**config.mk**
```make
export PLATFORM = asap7
export DESIGN_NAME = inv_transform_seq
export DESIGN_NICKNAME = d
export VERILOG_FILES = /design/src/rtl/linalg_pkg.sv /design/src/rtl/fxp_mac_step.sv /design/src/rtl/inv_transform_seq.sv
export SDC_FILE = /design/constraint.sdc
export NUM_CORES = 2
export LEC_CHECK = 0
export BUFFER_PORTS_ARGS = -buffer_cell BUFx4_ASAP7_75t_R
export CAP_MARGIN = 30
export CORE_MARGIN = 1
export CORE_UTILIZATION = 52
export CORNER = WC
export CTS_CLUSTER_DIAMETER = 30
export CTS_CLUSTER_SIZE = 20
export DETAILED_ROUTE_END_ITERATION = 10
export PLACE_DENSITY = 0.85
export RECOVER_POWER = 25
export SKIP_LAST_GASP = 1
export SYNTH_ARGS = -nofsm -noshare
export SYNTH_HDL_FRONTEND = slang
export SYNTH_HIERARCHICAL = 1
export SYNTH_MINIMUM_KEEP_SIZE = 0
export SYNTH_SLANG_ARGS = --single-unit
```
**constraint.sdc**
```tcl
# times in ps, capacitances in fF
create_clock -name clk -period 5940 [get_ports clk]
set_clock_uncertainty 10 [all_clocks]
set_input_delay 1188 -clock clk [delete_from_list [all_inputs] [get_ports clk]]
set_output_delay 1188 -clock clk [all_outputs]
set_load 10 [all_outputs]
```
**src/rtl/linalg_pkg.sv**
```systemverilog
// Fixed-point linear-algebra types shared by the transform datapaths.
//   fxp_t       : signed QWI.WF scalar
//   vec4_t      : packed 4-element vector, element 3 is the homogeneous term
//   mat4_t      : packed 4x4 matrix, indexed [column][row]
//   inv_state_e : sequencing states for the inverse transform
package linalg_pkg;

    localparam int unsigned WI = 9;
    localparam int unsigned WF = 16;
    localparam int unsigned W  = WI + WF;

    typedef logic signed [W-1:0] fxp_t;
    typedef fxp_t [3:0]          vec4_t;
    typedef vec4_t [3:0]         mat4_t;

    localparam fxp_t FXP_ONE = W'(32'd1 << WF);

    typedef enum logic [1:0] {
        IDLE = 2'd0,
        SUB  = 2'd1,
        MAC  = 2'd2,
        DONE = 2'd3
    } inv_state_e;

    // True when a wider two's-complement value, given as its top bits from
    // the target sign bit upward, would not fit in W signed bits.
    function automatic logic top_bits_ovf(input logic [3:0] top, input int unsigned n);
        logic any_diff;
        any_diff = 1'b0;
        for (int i = 1; i < 4; i++) begin
            if (i < int'(n) && top[i] != top[0]) begin
                any_diff = 1'b1;
            end
        end
        return any_diff;
    endfunction

endpackage

```
**src/rtl/fxp_mac_step.sv**
```systemverilog
// One multiply-accumulate step in QWI.WF.
//   a, b       : fixed-point operands
//   en, clr    : accumulator load enable; clr starts a new sum from zero
//   prod_ovf_c : shifted product did not fit in W signed bits
//   sum_c      : accumulator input (acc or 0) plus wrapped product
//   sum_ovf_c  : sum_c does not fit in W signed bits
//   acc        : registered accumulator (W+2 bits)
module fxp_mac_step
    import linalg_pkg::*;
(
    input  logic           clk,
    input  logic           resetn,
    input  logic           en,
    input  logic           clr,
    input  fxp_t           a,
    input  fxp_t           b,
    output logic           prod_ovf_c,
    output logic [W+1:0]   sum_c,
    output logic           sum_ovf_c,
    output logic [W+1:0]   acc
);

    localparam int unsigned PW = 2 * W;
    localparam int unsigned AW = W + 2;

    logic signed [PW-1:0] prod_full;
    logic signed [PW-1:0] prod_shr;
    logic signed [W-1:0]  prod_w;
    logic signed [AW-1:0] acc_base;

    // Full-precision product, truncated to WF fraction bits, wrapped to W.
    always_comb begin
        prod_full  = PW'($signed(a)) * PW'($signed(b));
        prod_shr   = prod_full >>> WF;
        prod_w     = prod_shr[W-1:0];
        prod_ovf_c = (prod_shr[PW-1:W-1] != {(PW-W+1){prod_shr[W-1]}});
        acc_base   = clr ? '0 : $signed(acc);
        sum_c      = acc_base + AW'(prod_w);
        sum_ovf_c  = top_bits_ovf({1'b0, sum_c[AW-1:W-1]}, 3);
    end

    always_ff @(posedge clk) begin
        if (!resetn) begin
            acc <= '0;
        end else if (en) begin
            acc <= sum_c;
        end
    end

endmodule

```
**src/rtl/inv_transform_seq.sv**
```systemverilog
// Sequential inverse homogeneous transform p = R^T (p' - t) on one shared MAC.
//   H, p_in, in_valid, in_ready    : input transaction (H[c][r], t = H[3][0..2])
//   p_out, out_valid, out_ready    : result, p_out[3] = 1.0
//   overflow                       : sticky overflow of the current transaction
module inv_transform_seq
    import linalg_pkg::*;
(
    input  logic   clk,
    input  logic   resetn,
    input  mat4_t  H,
    input  vec4_t  p_in,
    input  logic   in_valid,
    output logic   in_ready,
    output vec4_t  p_out,
    output logic   out_valid,
    input  logic   out_ready,
    output logic   overflow
);

    inv_state_e        state;
    fxp_t [2:0][2:0]   r_m;
    fxp_t [2:0]        t_v;
    fxp_t [2:0]        d_v;
    logic [1:0]        c_idx;
    logic [1:0]        r_idx;

    logic [W:0]        diff_c [3];
    logic              sub_ovf_c;

    logic              mac_en_c;
    logic              mac_clr_c;
    fxp_t              mac_a_c;
    fxp_t              mac_b_c;
    logic              prod_ovf_c;
    logic [W+1:0]      sum_c;
    logic              sum_ovf_c;
    logic [W+1:0]      mac_acc_unused;
    logic              unused_bits;

    assign unused_bits = ^{H[0][3], H[1][3], H[2][3], H[3][3], p_in[3]};

    // p' - t at one extra bit; d_v holds p' until the SUB cycle.
    always_comb begin
        sub_ovf_c = 1'b0;
        for (int i = 0; i < 3; i++) begin
            diff_c[i] = (W+1)'($signed(d_v[i])) - (W+1)'($signed(t_v[i]));
            if (diff_c[i][W] != diff_c[i][W-1]) begin
                sub_ovf_c = 1'b1;
            end
        end
    end

    // Operand selection for MAC step (c_idx, r_idx).
    always_comb begin
        mac_en_c  = (state == MAC);
        mac_clr_c = (r_idx == 2'd0);
        mac_a_c   = r_m[c_idx][r_idx];
        mac_b_c   = d_v[r_idx];
    end

    fxp_mac_step u_mac (
        .clk        (clk),
        .resetn     (resetn),
        .en         (mac_en_c),
        .clr        (mac_clr_c),
        .a          (mac_a_c),
        .b          (mac_b_c),
        .prod_ovf_c (prod_ovf_c),
        .sum_c      (sum_c),
        .sum_ovf_c  (sum_ovf_c),
        .acc        (mac_acc_unused)
    );

    // Sequencer, counters and output registers.
    always_ff @(posedge clk) begin
        if (!resetn) begin
            state     <= IDLE;
            in_ready  <= 1'b1;
            out_valid <= 1'b0;
            p_out     <= '0;
            overflow  <= 1'b0;
            r_m       <= '0;
            t_v       <= '0;
            d_v       <= '0;
            c_idx     <= 2'd0;
            r_idx     <= 2'd0;
        end else begin
            case (state)
                IDLE: begin
                    if (in_valid && in_ready) begin
                        for (int c = 0; c < 3; c++) begin
                            for (int r = 0; r < 3; r++) begin
                                r_m[c][r] <= H[c][r];
                            end
                            t_v[c] <= H[3][c];
                            d_v[c] <= p_in[c];
                        end
                        overflow <= 1'b0;
                        in_ready <= 1'b0;
                        c_idx    <= 2'd0;
                        r_idx    <= 2'd0;
                        state    <= SUB;
                    end
                end
                SUB: begin
                    for (int i = 0; i < 3; i++) begin
                        d_v[i] <= diff_c[i][W-1:0];
                    end
                    if (sub_ovf_c) begin
                        overflow <= 1'b1;
                    end
                    state <= MAC;
                end
                MAC: begin
                    if (prod_ovf_c || (r_idx == 2'd2 && sum_ovf_c)) begin
                        overflow <= 1'b1;
                    end
                    if (r_idx == 2'd2) begin
                        p_out[c_idx] <= sum_c[W-1:0];
                        r_idx        <= 2'd0;
                        if (c_idx == 2'd2) begin
                            p_out[3]  <= FXP_ONE;
                            out_valid <= 1'b1;
                            state     <= DONE;
                        end else begin
                            c_idx <= c_idx + 2'd1;
                        end
                    end else begin
                        r_idx <= r_idx + 2'd1;
                    end
                end
                DONE: begin
                    if (out_ready) begin
                        out_valid <= 1'b0;
                        in_ready  <= 1'b1;
                        state     <= IDLE;
                    end
                end
                default: state <= IDLE;
            endcase
        end
    end

endmodule

```
**asap7_excerpts/config.mk**
```make
# From asap7/config.mk (excerpt)
# A value set with ?= is a default, which the design's own settings replace.
export DONT_USE_CELLS          = *x1p*_ASAP7* *xp*_ASAP7*
export DONT_USE_CELLS          += SDF* ICG*
export IO_PLACER_H             ?= M4
export IO_PLACER_V             ?= M5
export MIN_ROUTING_LAYER       ?= M2
export MIN_CLK_ROUTING_LAYER   ?= M4
export MAX_ROUTING_LAYER       ?= M7
```
**asap7_excerpts/tech.lef**
```lef
# From asap7/lef/asap7_tech_1x_201209.lef (excerpt)
LAYER M1
  TYPE ROUTING ;
  DIRECTION VERTICAL ;
  PITCH 0.036 ;
  WIDTH 0.018 ;
END M1
LAYER M2
  TYPE ROUTING ;
  DIRECTION HORIZONTAL ;
  WIDTH 0.018 ;
  PITCH 0.045 0.036 ;
END M2
LAYER M3
  TYPE ROUTING ;
  DIRECTION VERTICAL ;
  PITCH 0.036 ;
  WIDTH 0.018 ;
END M3
LAYER M4
  TYPE ROUTING ;
  DIRECTION HORIZONTAL ;
  PITCH 0.048 ;
  WIDTH 0.024 ;
END M4
LAYER M5
  TYPE ROUTING ;
  DIRECTION VERTICAL ;
  PITCH 0.048 ;
  WIDTH 0.024 ;
END M5
LAYER M6
  TYPE ROUTING ;
  DIRECTION HORIZONTAL ;
  PITCH 0.064 ;
  WIDTH 0.032 ;
END M6
LAYER M7
  TYPE ROUTING ;
  DIRECTION VERTICAL ;
  PITCH 0.064 ;
  WIDTH 0.032 ;
  TYPE ROUTING ;
  DIRECTION VERTICAL ;
END M7
# From asap7/lef/asap7sc7p5t_28_R_1x_220121a.lef (excerpt)
SITE asap7sc7p5t
  CLASS CORE ;
  SIZE 0.054 BY 0.270 ;
END asap7sc7p5t
```
**asap7_excerpts/setRC.tcl**
```tcl
# From asap7/setRC.tcl (excerpt)
# kohm/um and fF/um, for estimates until the routed wires are extracted.
set_layer_rc -layer M2 -resistance 4.62311E-02 -capacitance 1.84542E-01
set_layer_rc -layer M3 -resistance 3.63251E-02 -capacitance 1.53955E-01
set_layer_rc -layer M4 -resistance 2.03083E-02 -capacitance 1.89434E-01
set_layer_rc -layer M5 -resistance 1.93005E-02 -capacitance 1.71593E-01
set_layer_rc -layer M6 -resistance 1.18619E-02 -capacitance 1.76146E-01
set_layer_rc -layer M7 -resistance 1.25311E-02 -capacitance 1.47030E-01
set_wire_rc -signal -resistance 3.23151E-02 -capacitance 1.73323E-01
set_wire_rc -clock -resistance 5.13971E-02 -capacitance 1.44549E-01
```
**asap7_excerpts/cells.lib**
```liberty
/* Excerpt of the cell library that the flow read, with its values unchanged. Cells: for some kinds
   of gate, the type with the most total area after synthesis. Some cells of the worst setup path
   after synthesis are included. Delay tables are given for some arcs of that path, cut to the rows
   and columns near its slews and loads. The other tables are samples, cut to their first index
   points. All files have the units and conditions of the first. Everything else is left out. */
/* asap7/lib/NLDM/asap7sc7p5t_AO_RVT_SS_nldm_211120.lib.gz */
library (asap7sc7p5t_AO_RVT_SS_nldm_211120) {
  delay_model : table_lookup;
  capacitive_load_unit (1,ff);
  leakage_power_unit : "1pW";
  time_unit : "1ps";
  voltage_unit : "1V";
  nom_temperature : 100;
  nom_voltage : 0.63;
  operating_conditions (PVT_0P63V_100C) {
    process : 1;
    temperature : 100;
    voltage : 0.63;
  }
  lu_table_template (delay_template_7x7_x1) {
    variable_1 : input_net_transition;
    variable_2 : total_output_net_capacitance;
  }
  cell (AO21x1_ASAP7_75t_R) {
    area : 0.08748;
    pin (Y) {
      direction : output;
      function : "(A1 * A2) + (B)";
      max_capacitance : 46.08;
      timing () {
        related_pin : "A1";
        timing_sense : positive_unate;
        timing_type : combinational;
        cell_fall (delay_template_7x7_x1) {
          index_1 ("10, 20, 40");
          index_2 ("0.72, 1.44, 2.88");
          values ( \
            "31.0481, 35.7188, 43.6294", \
            "33.9511, 38.566, 46.5066", \
            "39.9389, 44.5827, 52.5318" \
          );
        }
      }
    }
    pin (A1) {
      direction : input;
      capacitance : 0.514506;
    }
    pin (A2) {
      direction : input;
      capacitance : 0.528252;
    }
    pin (B) {
      direction : input;
      capacitance : 0.529141;
    }
  }
}
/* asap7/lib/NLDM/asap7sc7p5t_INVBUF_RVT_SS_nldm_220122.lib.gz */
library (asap7sc7p5t_INVBUF_RVT_SS_nldm_211120) {
  lu_table_template (delay_template_7x7_x1) {
    variable_1 : input_net_transition;
    variable_2 : total_output_net_capacitance;
  }
  cell (BUFx2_ASAP7_75t_R) {
    area : 0.0729;
    leakage_power () {
      value : 1885.9;
    }
    pin (Y) {
      direction : output;
      function : "A";
      max_capacitance : 92.16;
      timing () {
        related_pin : "A";
        timing_sense : positive_unate;
        timing_type : combinational;
        cell_fall (delay_template_7x7_x1) {
          index_1 ("10, 20, 40");
          index_2 ("1.44, 2.88, 5.76");
          values ( \
            "29.3422, 33.9744, 41.8852", \
            "32.9584, 37.607, 45.5072", \
            "39.9892, 44.6455, 52.5143" \
          );
        }
      }
    }
    pin (A) {
      direction : input;
      capacitance : 0.5065;
    }
  }
  cell (INVx1_ASAP7_75t_R) {
    area : 0.04374;
    leakage_power () {
      value : 707.158;
    }
    pin (Y) {
      direction : output;
      function : "!A";
      max_capacitance : 46.08;
    }
    pin (A) {
      direction : input;
      capacitance : 0.578766;
    }
  }
}
/* asap7/lib/NLDM/asap7sc7p5t_OA_RVT_SS_nldm_211120.lib.gz */
library (asap7sc7p5t_OA_RVT_SS_nldm_211120) {
  cell (OA211x2_ASAP7_75t_R) {
    area : 0.11664;
    leakage_power () {
      value : 2244.72;
    }
    pin (Y) {
      direction : output;
      function : "(A1 * B * C) + (A2 * B * C)";
      max_capacitance : 92.16;
    }
    pin (A1) {
      direction : input;
      capacitance : 0.452518;
    }
    pin (A2) {
      direction : input;
      capacitance : 0.481403;
    }
    pin (B) {
      direction : input;
      capacitance : 0.364942;
    }
    pin (C) {
      direction : input;
      capacitance : 0.375156;
    }
  }
}
/* asap7/lib/NLDM/asap7sc7p5t_SEQ_RVT_SS_nldm_220123.lib */
library (asap7sc7p5t_SEQ_RVT_SS_nldm_220123) {
  power_lut_template (passive_power_template_7x1) {
    variable_1 : input_transition_time;
  }
  cell (DFFHQNx1_ASAP7_75t_R) {
    area : 0.2916;
    leakage_power () {
      value : 3148.24;
    }
    pin (QN) {
      direction : output;
      function : "IQN";
      max_capacitance : 46.08;
    }
    pin (CLK) {
      direction : input;
      capacitance : 0.446638;
      internal_power () {
        when : "(!D * !QN)";
        fall_power (passive_power_template_7x1) {
          index_1 ("5, 10, 20");
          values ( \
            "0.451302, 0.449199, 0.445102" \
          );
        }
      }
    }
    pin (D) {
      direction : input;
      capacitance : 0.524726;
    }
    ff (IQN,IQNN) {
      clocked_on : "CLK";
      next_state : "!D";
    }
  }
}
/* asap7/lib/NLDM/asap7sc7p5t_SIMPLE_RVT_SS_nldm_211120.lib.gz */
library (asap7sc7p5t_SIMPLE_RVT_SS_nldm_211120) {
  lu_table_template (delay_template_7x7_x1) {
    variable_1 : input_net_transition;
    variable_2 : total_output_net_capacitance;
  }
  cell (AND2x2_ASAP7_75t_R) {
    area : 0.08748;
    pin (Y) {
      direction : output;
      function : "(A * B)";
      max_capacitance : 92.16;
      timing () {
        related_pin : "B";
        timing_sense : positive_unate;
        timing_type : combinational;
        cell_fall (delay_template_7x7_x1) {
          index_1 ("5, 10, 20, 40");
          index_2 ("1.44, 2.88");
          values ( \
            "28.4799, 33.1928", \
            "30.1334, 34.8366", \
            "33.7086, 38.4094", \
            "40.9098, 45.5245" \
          );
        }
      }
    }
    pin (A) {
      direction : input;
      capacitance : 0.447496;
    }
    pin (B) {
      direction : input;
      capacitance : 0.490388;
    }
  }
  cell (FAx1_ASAP7_75t_R) {
    area : 0.20412;
    leakage_power () {
      value : 2874.07;
    }
    pin (CON) {
      direction : output;
      function : "(!A * !B) + (!A * !CI) + (!B * !CI)";
      max_capacitance : 46.08;
    }
    pin (SN) {
      direction : output;
      function : "(A * B * !CI) + (A * !B * CI) + (!A * B * CI) + (!A * !B * !CI)";
      max_capacitance : 46.08;
    }
    pin (A) {
      direction : input;
      capacitance : 1.68142;
    }
    pin (B) {
      direction : input;
      capacitance : 1.83977;
    }
    pin (CI) {
      direction : input;
      capacitance : 1.3961;
    }
  }
  cell (OR4x1_ASAP7_75t_R) {
    area : 0.10206;
    pin (Y) {
      direction : output;
      function : "(A) + (B) + (C) + (D)";
      max_capacitance : 46.08;
      timing () {
        related_pin : "A";
        timing_sense : positive_unate;
        timing_type : combinational;
        cell_fall (delay_template_7x7_x1) {
          index_1 ("20, 40");
          index_2 ("0.72, 1.44, 2.88");
          values ( \
            "52.3696, 58.6737, 68.78", \
            "57.2389, 63.5329, 73.6193" \
          );
        }
      }
    }
    pin (A) {
      direction : input;
      capacitance : 0.553988;
    }
    pin (B) {
      direction : input;
      capacitance : 0.50988;
    }
    pin (C) {
      direction : input;
      capacitance : 0.505853;
    }
    pin (D) {
      direction : input;
      capacitance : 0.524946;
    }
  }
}
```
---- After elaboration in Yosys (flattened, before gate mapping) ----
Cells that the tools add are included.
operators by class
  add/sub/neg operators ................... 6
  $mul .................................... 1
  order comparisons ....................... 3
  equal/unequal tests ..................... 18
  multiplexer cells ....................... 39
  reductions and logical operators ........ 20
operators by type and width
  kind                                                         number
  binary-select mux 75 bit (select 2 bit)                      1
  2-to-1 mux 75 bit                                            2
  case mux 75 bit (2 select lines)                             1
  binary-select mux 25 bit (select 2 bit)                      2
  bitwise mux 100 bit                                          1
  2-to-1 mux 25 bit                                            4
  subtractor 25 x 25 -> 26 bit                                 3
  demux 25 bit (select 2 bit)                                  1
  multiplier 25 x 25 -> 50 bit                                 1
  adder 27 x 25 -> 27 bit                                      1
  2-to-1 mux 27 bit                                            1
  != test 25 bit                                               1
  2-to-1 mux 2 bit                                             8
  AND reduction 4 bit                                          4
  2-to-1 mux 1 bit                                             12
  == test 2 bit (second input constant)                        4
  != test 2 bit (second input constant)                        4
  case mux 2 bit (2 select lines)                              2
  case mux 2 bit (4 select lines)                              1
  AND reduction 2 bit                                          4
  nonzero test 2 bit                                           4
  less-than comparator 2 x 3 -> 1 bit (second input constant)  2
  != test 2 x 1 -> 1 bit (second input constant)               3
  != test 1 bit                                                5
  other kinds (10)                                             15
word-level totals
  register bits after elaboration ......... 511
  input bits .............................. 504
  output and inout bits ................... 103
  word-level logic and storage cells ...... 113

---- Longest topological paths before layout ----
  depth in word-level cells ............... 13
  gate-level depth with buffers ........... 49

---- Cells and area by module ----
The synthesis kept the hierarchy.
by module, submodules not included
  module             instances  cells each  area an instance (um2)  seq. area each (um2)
  inv_transform_seq  1          3595        425.167                 141.134
  fxp_mac_step       1          3578        370.857                 7.873

---- Worst setup path before layout ----
Ideal clock, no wire load.
  path kind ............................... register to register
  start point ............................. reg c_idx[0]
  end point ............................... reg overflow
  arrival time ............................ 2286.3 ps
  required time ........................... 5921.8 ps
  slack ................................... 3635.4 ps
  cell stages (with the launch flop) ...... 48
  cells stage by stage .................... DFFHQNx1 > BUFx2 > BUFx2 > BUFx2 > NAND2x1 > OA211x2 > AO21x1 > AO32x1 > BUFx2 > BUFx4f > BUFx2 > BUFx2 > AND2x2 > FAx1 > INVx1 > FAx1 > XNOR2x2 > XNOR2x2 > [12 not listed] > INVx1 > FAx1 > AOI21x1 > OA211x2 > OA211x2 > OA221x2 > AO21x2 > AO21x1 > AO21x1 > AO221x1 > XNOR2x1 > OR4x1 > OA22x2 > AO21x1 > AO21x1 > AND2x2 > AO32x1 > BUFx3
between the ends
  elaborated cells on any way between the ends .. 15
RTL lines
  what                                     line                      source
  from (decl)                              inv_transform_seq.sv:24   logic [1:0] c_idx;
  from (signal assigned)                   inv_transform_seq.sv:126  c_idx <= c_idx + 2'd1;
  binary-select mux 75 bit (select 2 bit)  inv_transform_seq.sv:57   mac_a_c = r_m[c_idx][r_idx];
  2-to-1 mux 75 bit (implied by the code)  inv_transform_seq.sv:57
  binary-select mux 25 bit (select 2 bit)  inv_transform_seq.sv:57
  2-to-1 mux 25 bit (implied by the code)  inv_transform_seq.sv:57
  via mac_a_c[2]                           inv_transform_seq.sv:32   fxp_t mac_a_c;
  multiplier 25 x 25 -> 50 bit             fxp_mac_step.sv:33        prod_full = PW'($signed(a)) * PW'($signed(b));
  adder 27 x 25 -> 27 bit                  fxp_mac_step.sv:38        sum_c = acc_base + AW'(prod_w);
  via sum_c[26]                            inv_transform_seq.sv:35   logic [W+1:0] sum_c;
  != test 1 bit                            linalg_pkg.sv:31          if (i < int'(n) && top[i] != top[0]) begin
  2-to-1 mux 1 bit                         linalg_pkg.sv:31
  via sum_ovf_c                            inv_transform_seq.sv:36   logic sum_ovf_c;
  logical AND 1 bit                        inv_transform_seq.sv:115  if (prod_ovf_c || (r_idx == 2'd2 && sum_ovf_c)) begin
  logical OR 1 bit                         inv_transform_seq.sv:115
  != test 2 x 1 -> 1 bit (no line)         -
  AND reduction 4 bit (no line)            -
  to (signal assigned)                     inv_transform_seq.sv:98   overflow <= 1'b0;
  to (signal assigned)                     inv_transform_seq.sv:110  overflow <= 1'b1;
  to (signal assigned)                     inv_transform_seq.sv:116  overflow <= 1'b1;
  to (decl)                                inv_transform_seq.sv:17   output logic overflow
The timed path passes the listed nets, and every way through them passes these cells. The select of a mux whose other input is x is not followed.
A chain may end at the register's enable or synchronous reset.

---- Worst setup path in the final report ----
  start point ............................. reg c_idx[0]
  end point ............................... reg overflow
between the ends
  elaborated cells on any way between the ends .. 15
RTL lines
  what                                     line
  binary-select mux 75 bit (select 2 bit)  inv_transform_seq.sv:57
  2-to-1 mux 75 bit (implied by the code)  inv_transform_seq.sv:57
  binary-select mux 25 bit (select 2 bit)  inv_transform_seq.sv:57
  2-to-1 mux 25 bit (implied by the code)  inv_transform_seq.sv:57
  multiplier 25 x 25 -> 50 bit             fxp_mac_step.sv:33
  adder 27 x 25 -> 27 bit                  fxp_mac_step.sv:38
  via sum_c[26]                            inv_transform_seq.sv:35
  != test 1 bit                            linalg_pkg.sv:31
  2-to-1 mux 1 bit                         linalg_pkg.sv:31
  via sum_ovf_c                            inv_transform_seq.sv:36
  logical AND 1 bit                        inv_transform_seq.sv:115
  logical OR 1 bit                         inv_transform_seq.sv:115
  != test 2 x 1 -> 1 bit (no line)         -
  AND reduction 4 bit (no line)            -
The timed path passes the listed nets, and every way through them passes these cells. The select of a mux whose other input is x is not followed.

---- Cells and area after synthesis, for the excerpt's cell types ----
instances and area
  cell                           number  area (um2)
  DFFHQNx1                       511     149.008
  FAx1                           597     121.860
  OA211x2                        610     71.150
  INVx1                          1501    65.654
  BUFx2                          866     63.131
  AND2x2                         693     60.624
  AO21x1                         246     21.520
  OR4x1                          19      1.939
  types not in the excerpt (42)  2130    241.139
  total                          7173    796.024

---- Worst setup path after synthesis, arc by arc ----
Ideal clock, no wire load.
start of the path
  path kind ............................... register to register
  clock arrival at the launching flip-flop .. 0.0 ps
arc by arc
  cell             pins       transitions   slew at the input (ps)  load capacitance (fF)  cell delay (ps)
  DFFHQNx1         CLK to QN  rise to rise  0.0                     2.10                   80.4
  BUFx2            A to Y     rise to rise  48.1                    7.57                   59.7
  BUFx2            A to Y     rise to rise  59.3                    4.94                   53.9
  BUFx2            A to Y     rise to rise  41.5                    9.25                   63.3
  NAND2x1          A to Y     rise to fall  70.9                    0.36                   19.6
  OA211x2          B to Y     fall to fall  16.9                    0.53                   52.6
  AO21x1           B to Y     fall to fall  19.8                    0.42                   32.9
  AO32x1           B1 to Y    fall to fall  12.5                    0.51                   42.7
  BUFx2            A to Y     fall to fall  16.6                    1.44                   31.7
  BUFx4f           A to Y     fall to fall  15.0                    5.28                   33.4
  BUFx2            A to Y     fall to fall  20.5                    4.76                   42.9
  BUFx2            A to Y     fall to fall  30.8                    5.35                   48.2
  [25 not listed]  -          -             -                       -                      -
  AO21x2           A1 to Y    fall to fall  23.5                    2.47                   45.9
  AO21x1           A1 to Y    fall to fall  23.0                    1.81                   41.5
  AO21x1           A1 to Y    fall to fall  25.6                    1.84                   42.5
  AO221x1          B1 to Y    fall to fall  26.0                    1.40                   51.6
  XNOR2x1          B to Y     fall to fall  26.1                    1.92                   39.1
  OR4x1            A to Y     fall to fall  29.2                    0.54                   53.1
  OA22x2           A2 to Y    fall to fall  20.5                    0.51                   38.3
  AO21x1           A1 to Y    fall to fall  14.2                    0.53                   31.0
  AO21x1           A2 to Y    fall to fall  13.7                    0.49                   29.4
  AND2x2           B to Y     fall to fall  14.8                    0.42                   28.5
  AO32x1           B1 to Y    fall to fall  10.7                    0.59                   42.8
  BUFx3            A to Y     fall to fall  18.8                    0.52                   27.5
at the end point
  arrival time ............................ 2286.3 ps
  required time ........................... 5921.8 ps
  slack ................................... 3635.4 ps

==> results_dict.tcl <==
set metrics [dict create \
    outcome "finished, violations left" \
    violations "max-slew violations" \
    gp_congestion 0.609 \
    syn_area_um2 795 \
    drive_gt1_share_pct 42.2 \
    multiInputGateArea_um2 517 \
    grt_util_all_layers_pct 12.9 \
    cp_data_required_time_ps 6078 \
    cap_violations 0 \
    end_kind "flip-flop" \
    slew_viol_final 328 \
    drt.antenna.violating_nets 0 \
    drt-initial-drc-count 1796 \
    cp-endpoint "overflow" \
    num_rows 144 \
    cp.arrival_ps 2904 \
    wl_m4_um 2930 \
    ios 607 \
    finalNonFillerCells 7261 \
    vias_per_cell 7.82 \
    wl_m3_um 9090 \
    rrSetupSlack_ps 3173 \
    crit_path_max_incr_delay_ps 160 \
    grt_pass1_wl_um 28400 \
    setup_viol 0 \
    n_antenna_cell 0 \
    reg2reg_from "c_idx[0]" \
    fmax_mhz 361 \
    cts_setup_buffers 0 \
    seqCellArea_um2 149 \
    die_h_um 41.1 \
    die_w_um 41.1 \
    cts-buffers-inserted 29 \
    clock_path_buffers 3 \
    drc 0 \
    cp_max_fo 73 \
    worstHoldPathType "flip-flop to flip-flop" \
    avgSynthCellArea_um2 0.111 \
    grt_max_degree 136 \
    first_pass_iters 4 \
    path_clk_slew_ps 30 \
    holdBufCountCts 0 \
    crit_start "c_idx[0]" \
    root_buffer "BUFx8" \
    dp_hpwl_um 14100 \
    layout.nets 7987 \
    crit_slowest_cell "FAx1" \
    core_um2 1520 \
    hold_viol 0 \
    synth_fp_nets 8258 \
    port_buffers 481 \
    vias 56776 \
    final.setup.tns_ps 0 \
    areaGrowthSynthToFinish_pct 1.33 \
    cp-start-kind "flip-flop" \
    r2r-end "overflow" \
    overflow 0 \
    post-route-period-util_pct 46.6 \
    wl_m2_um 5760 \
    cts_tree "built" \
    cts_sinks 511 \
    slew_headroom_pct -97.1 \
    insertion_delay_ps 158 \
    dp_cells 7216 \
    yosysWarnings 33 \
    start_util_pct 52.4 \
    path_class "flip-flop to flip-flop" \
    num-fill-cells 7136 \
    tightest_slew_ps 631 \
    wl_um 18300 \
    cts.repair.resized 0 \
    period_minus_slack_ps 2767 \
    synthCells 7157 \
    wl_per_cell_um 2.52 \
    grt_pass1_vias 53913 \
    worstRegToRegCells 44 \
    dieArea_um2 1690 \
    htreeDepth 1 \
    rsz0062_at_grt "false" \
]
==> worst max-delay path: cells and delay by family (launching register included) <==
family | cells | cell delay (ps)
AOI/OAI and AO/OA | 14 | 651
and+or+nand+nor | 7 | 311
adders and majority gates | 11 | 794
xor gates and xnor gates | 2 | 120
DFF | 1 | 153
buffers and inverters | 10 | 603
==> worst min path at each step <==
stage / start / to / slack [ps] / depth (start not counted)
after global placement: d_v[47] / d_v[47] / 86 / 1
after detailed placement: d_v[61] / d_v[61] / 87 / 1
after global routing: d_v[61] / d_v[61] / 92 / 1
after floorplan: d_v[47] / d_v[47] / 82 / 1
after CTS: d_v[61] / d_v[61] / 87 / 1
final: d_v[61] / d_v[61] / 87 / 1
==> stage by stage <==
| stage | setup slack, ps | util, % | cell area [µm²] | hold slack (ps) |
|---|---|---|---|---|
| floorplan | 3635 | - | 795 | 82.2 |
| global placement | 3264 | 52.6 | 799 | 85.8 |
| detailed placement | 3253 | 52.6 | 799 | 86.6 |
| CTS | 3227 | 53.3 | 809 | 87.4 |
| global route | 3097 | 53.1 | 806 | 92.2 |
| finish | 3173 | 53.1 | 806 | 86.9 |
==> cells in the final DEF (no fill, tap or decap), types with 193 or more instances in the layout <==
| cell | instances |
|---|---|
| OA211x2 | 610 |
| OR2x2 | 243 |
| AO21x1 | 245 |
| NAND2x1 | 456 |
| BUFx4 | 377 |
| FAx1 | 597 |
| INVx1 | 1482 |
| DFFHQNx1 | 506 |
| XNOR2x2 | 285 |
| BUFx2 | 193 |
| AND2x2 | 693 |
==> flip-flops by register name (all words and copies together) (netlist names), 2 cells and up <==
register,cells
c_idx,2
d_v,75
p_out,100
r_idx,2
r_m,225
state,2
t_v,75
u_mac/acc,27
==> final cells by class <==
class                   count  area share [%]
clock inverters             2          0.0669
repair buffers            571            6.60
inverters                1490            8.10
clock buffers              43            1.24
flip-flops and latches    511            18.5
multi-input cells        4283            64.2
well taps                 361            1.31
==> per-layer routing <==
layer  up-vias  track usage [%]  share of wire, %
M1       20074                -                 -
M2       31322             29.4                31
M3        4805             26.6                50
M4         550             4.36                16
M5          21             2.13               2.8
M6           4           0.0292             0.098
M7           -           0.0456             0.044
Power is not shown: default switching activity piles up to over one toggle a cycle in this logic, so the estimate is an artifact.
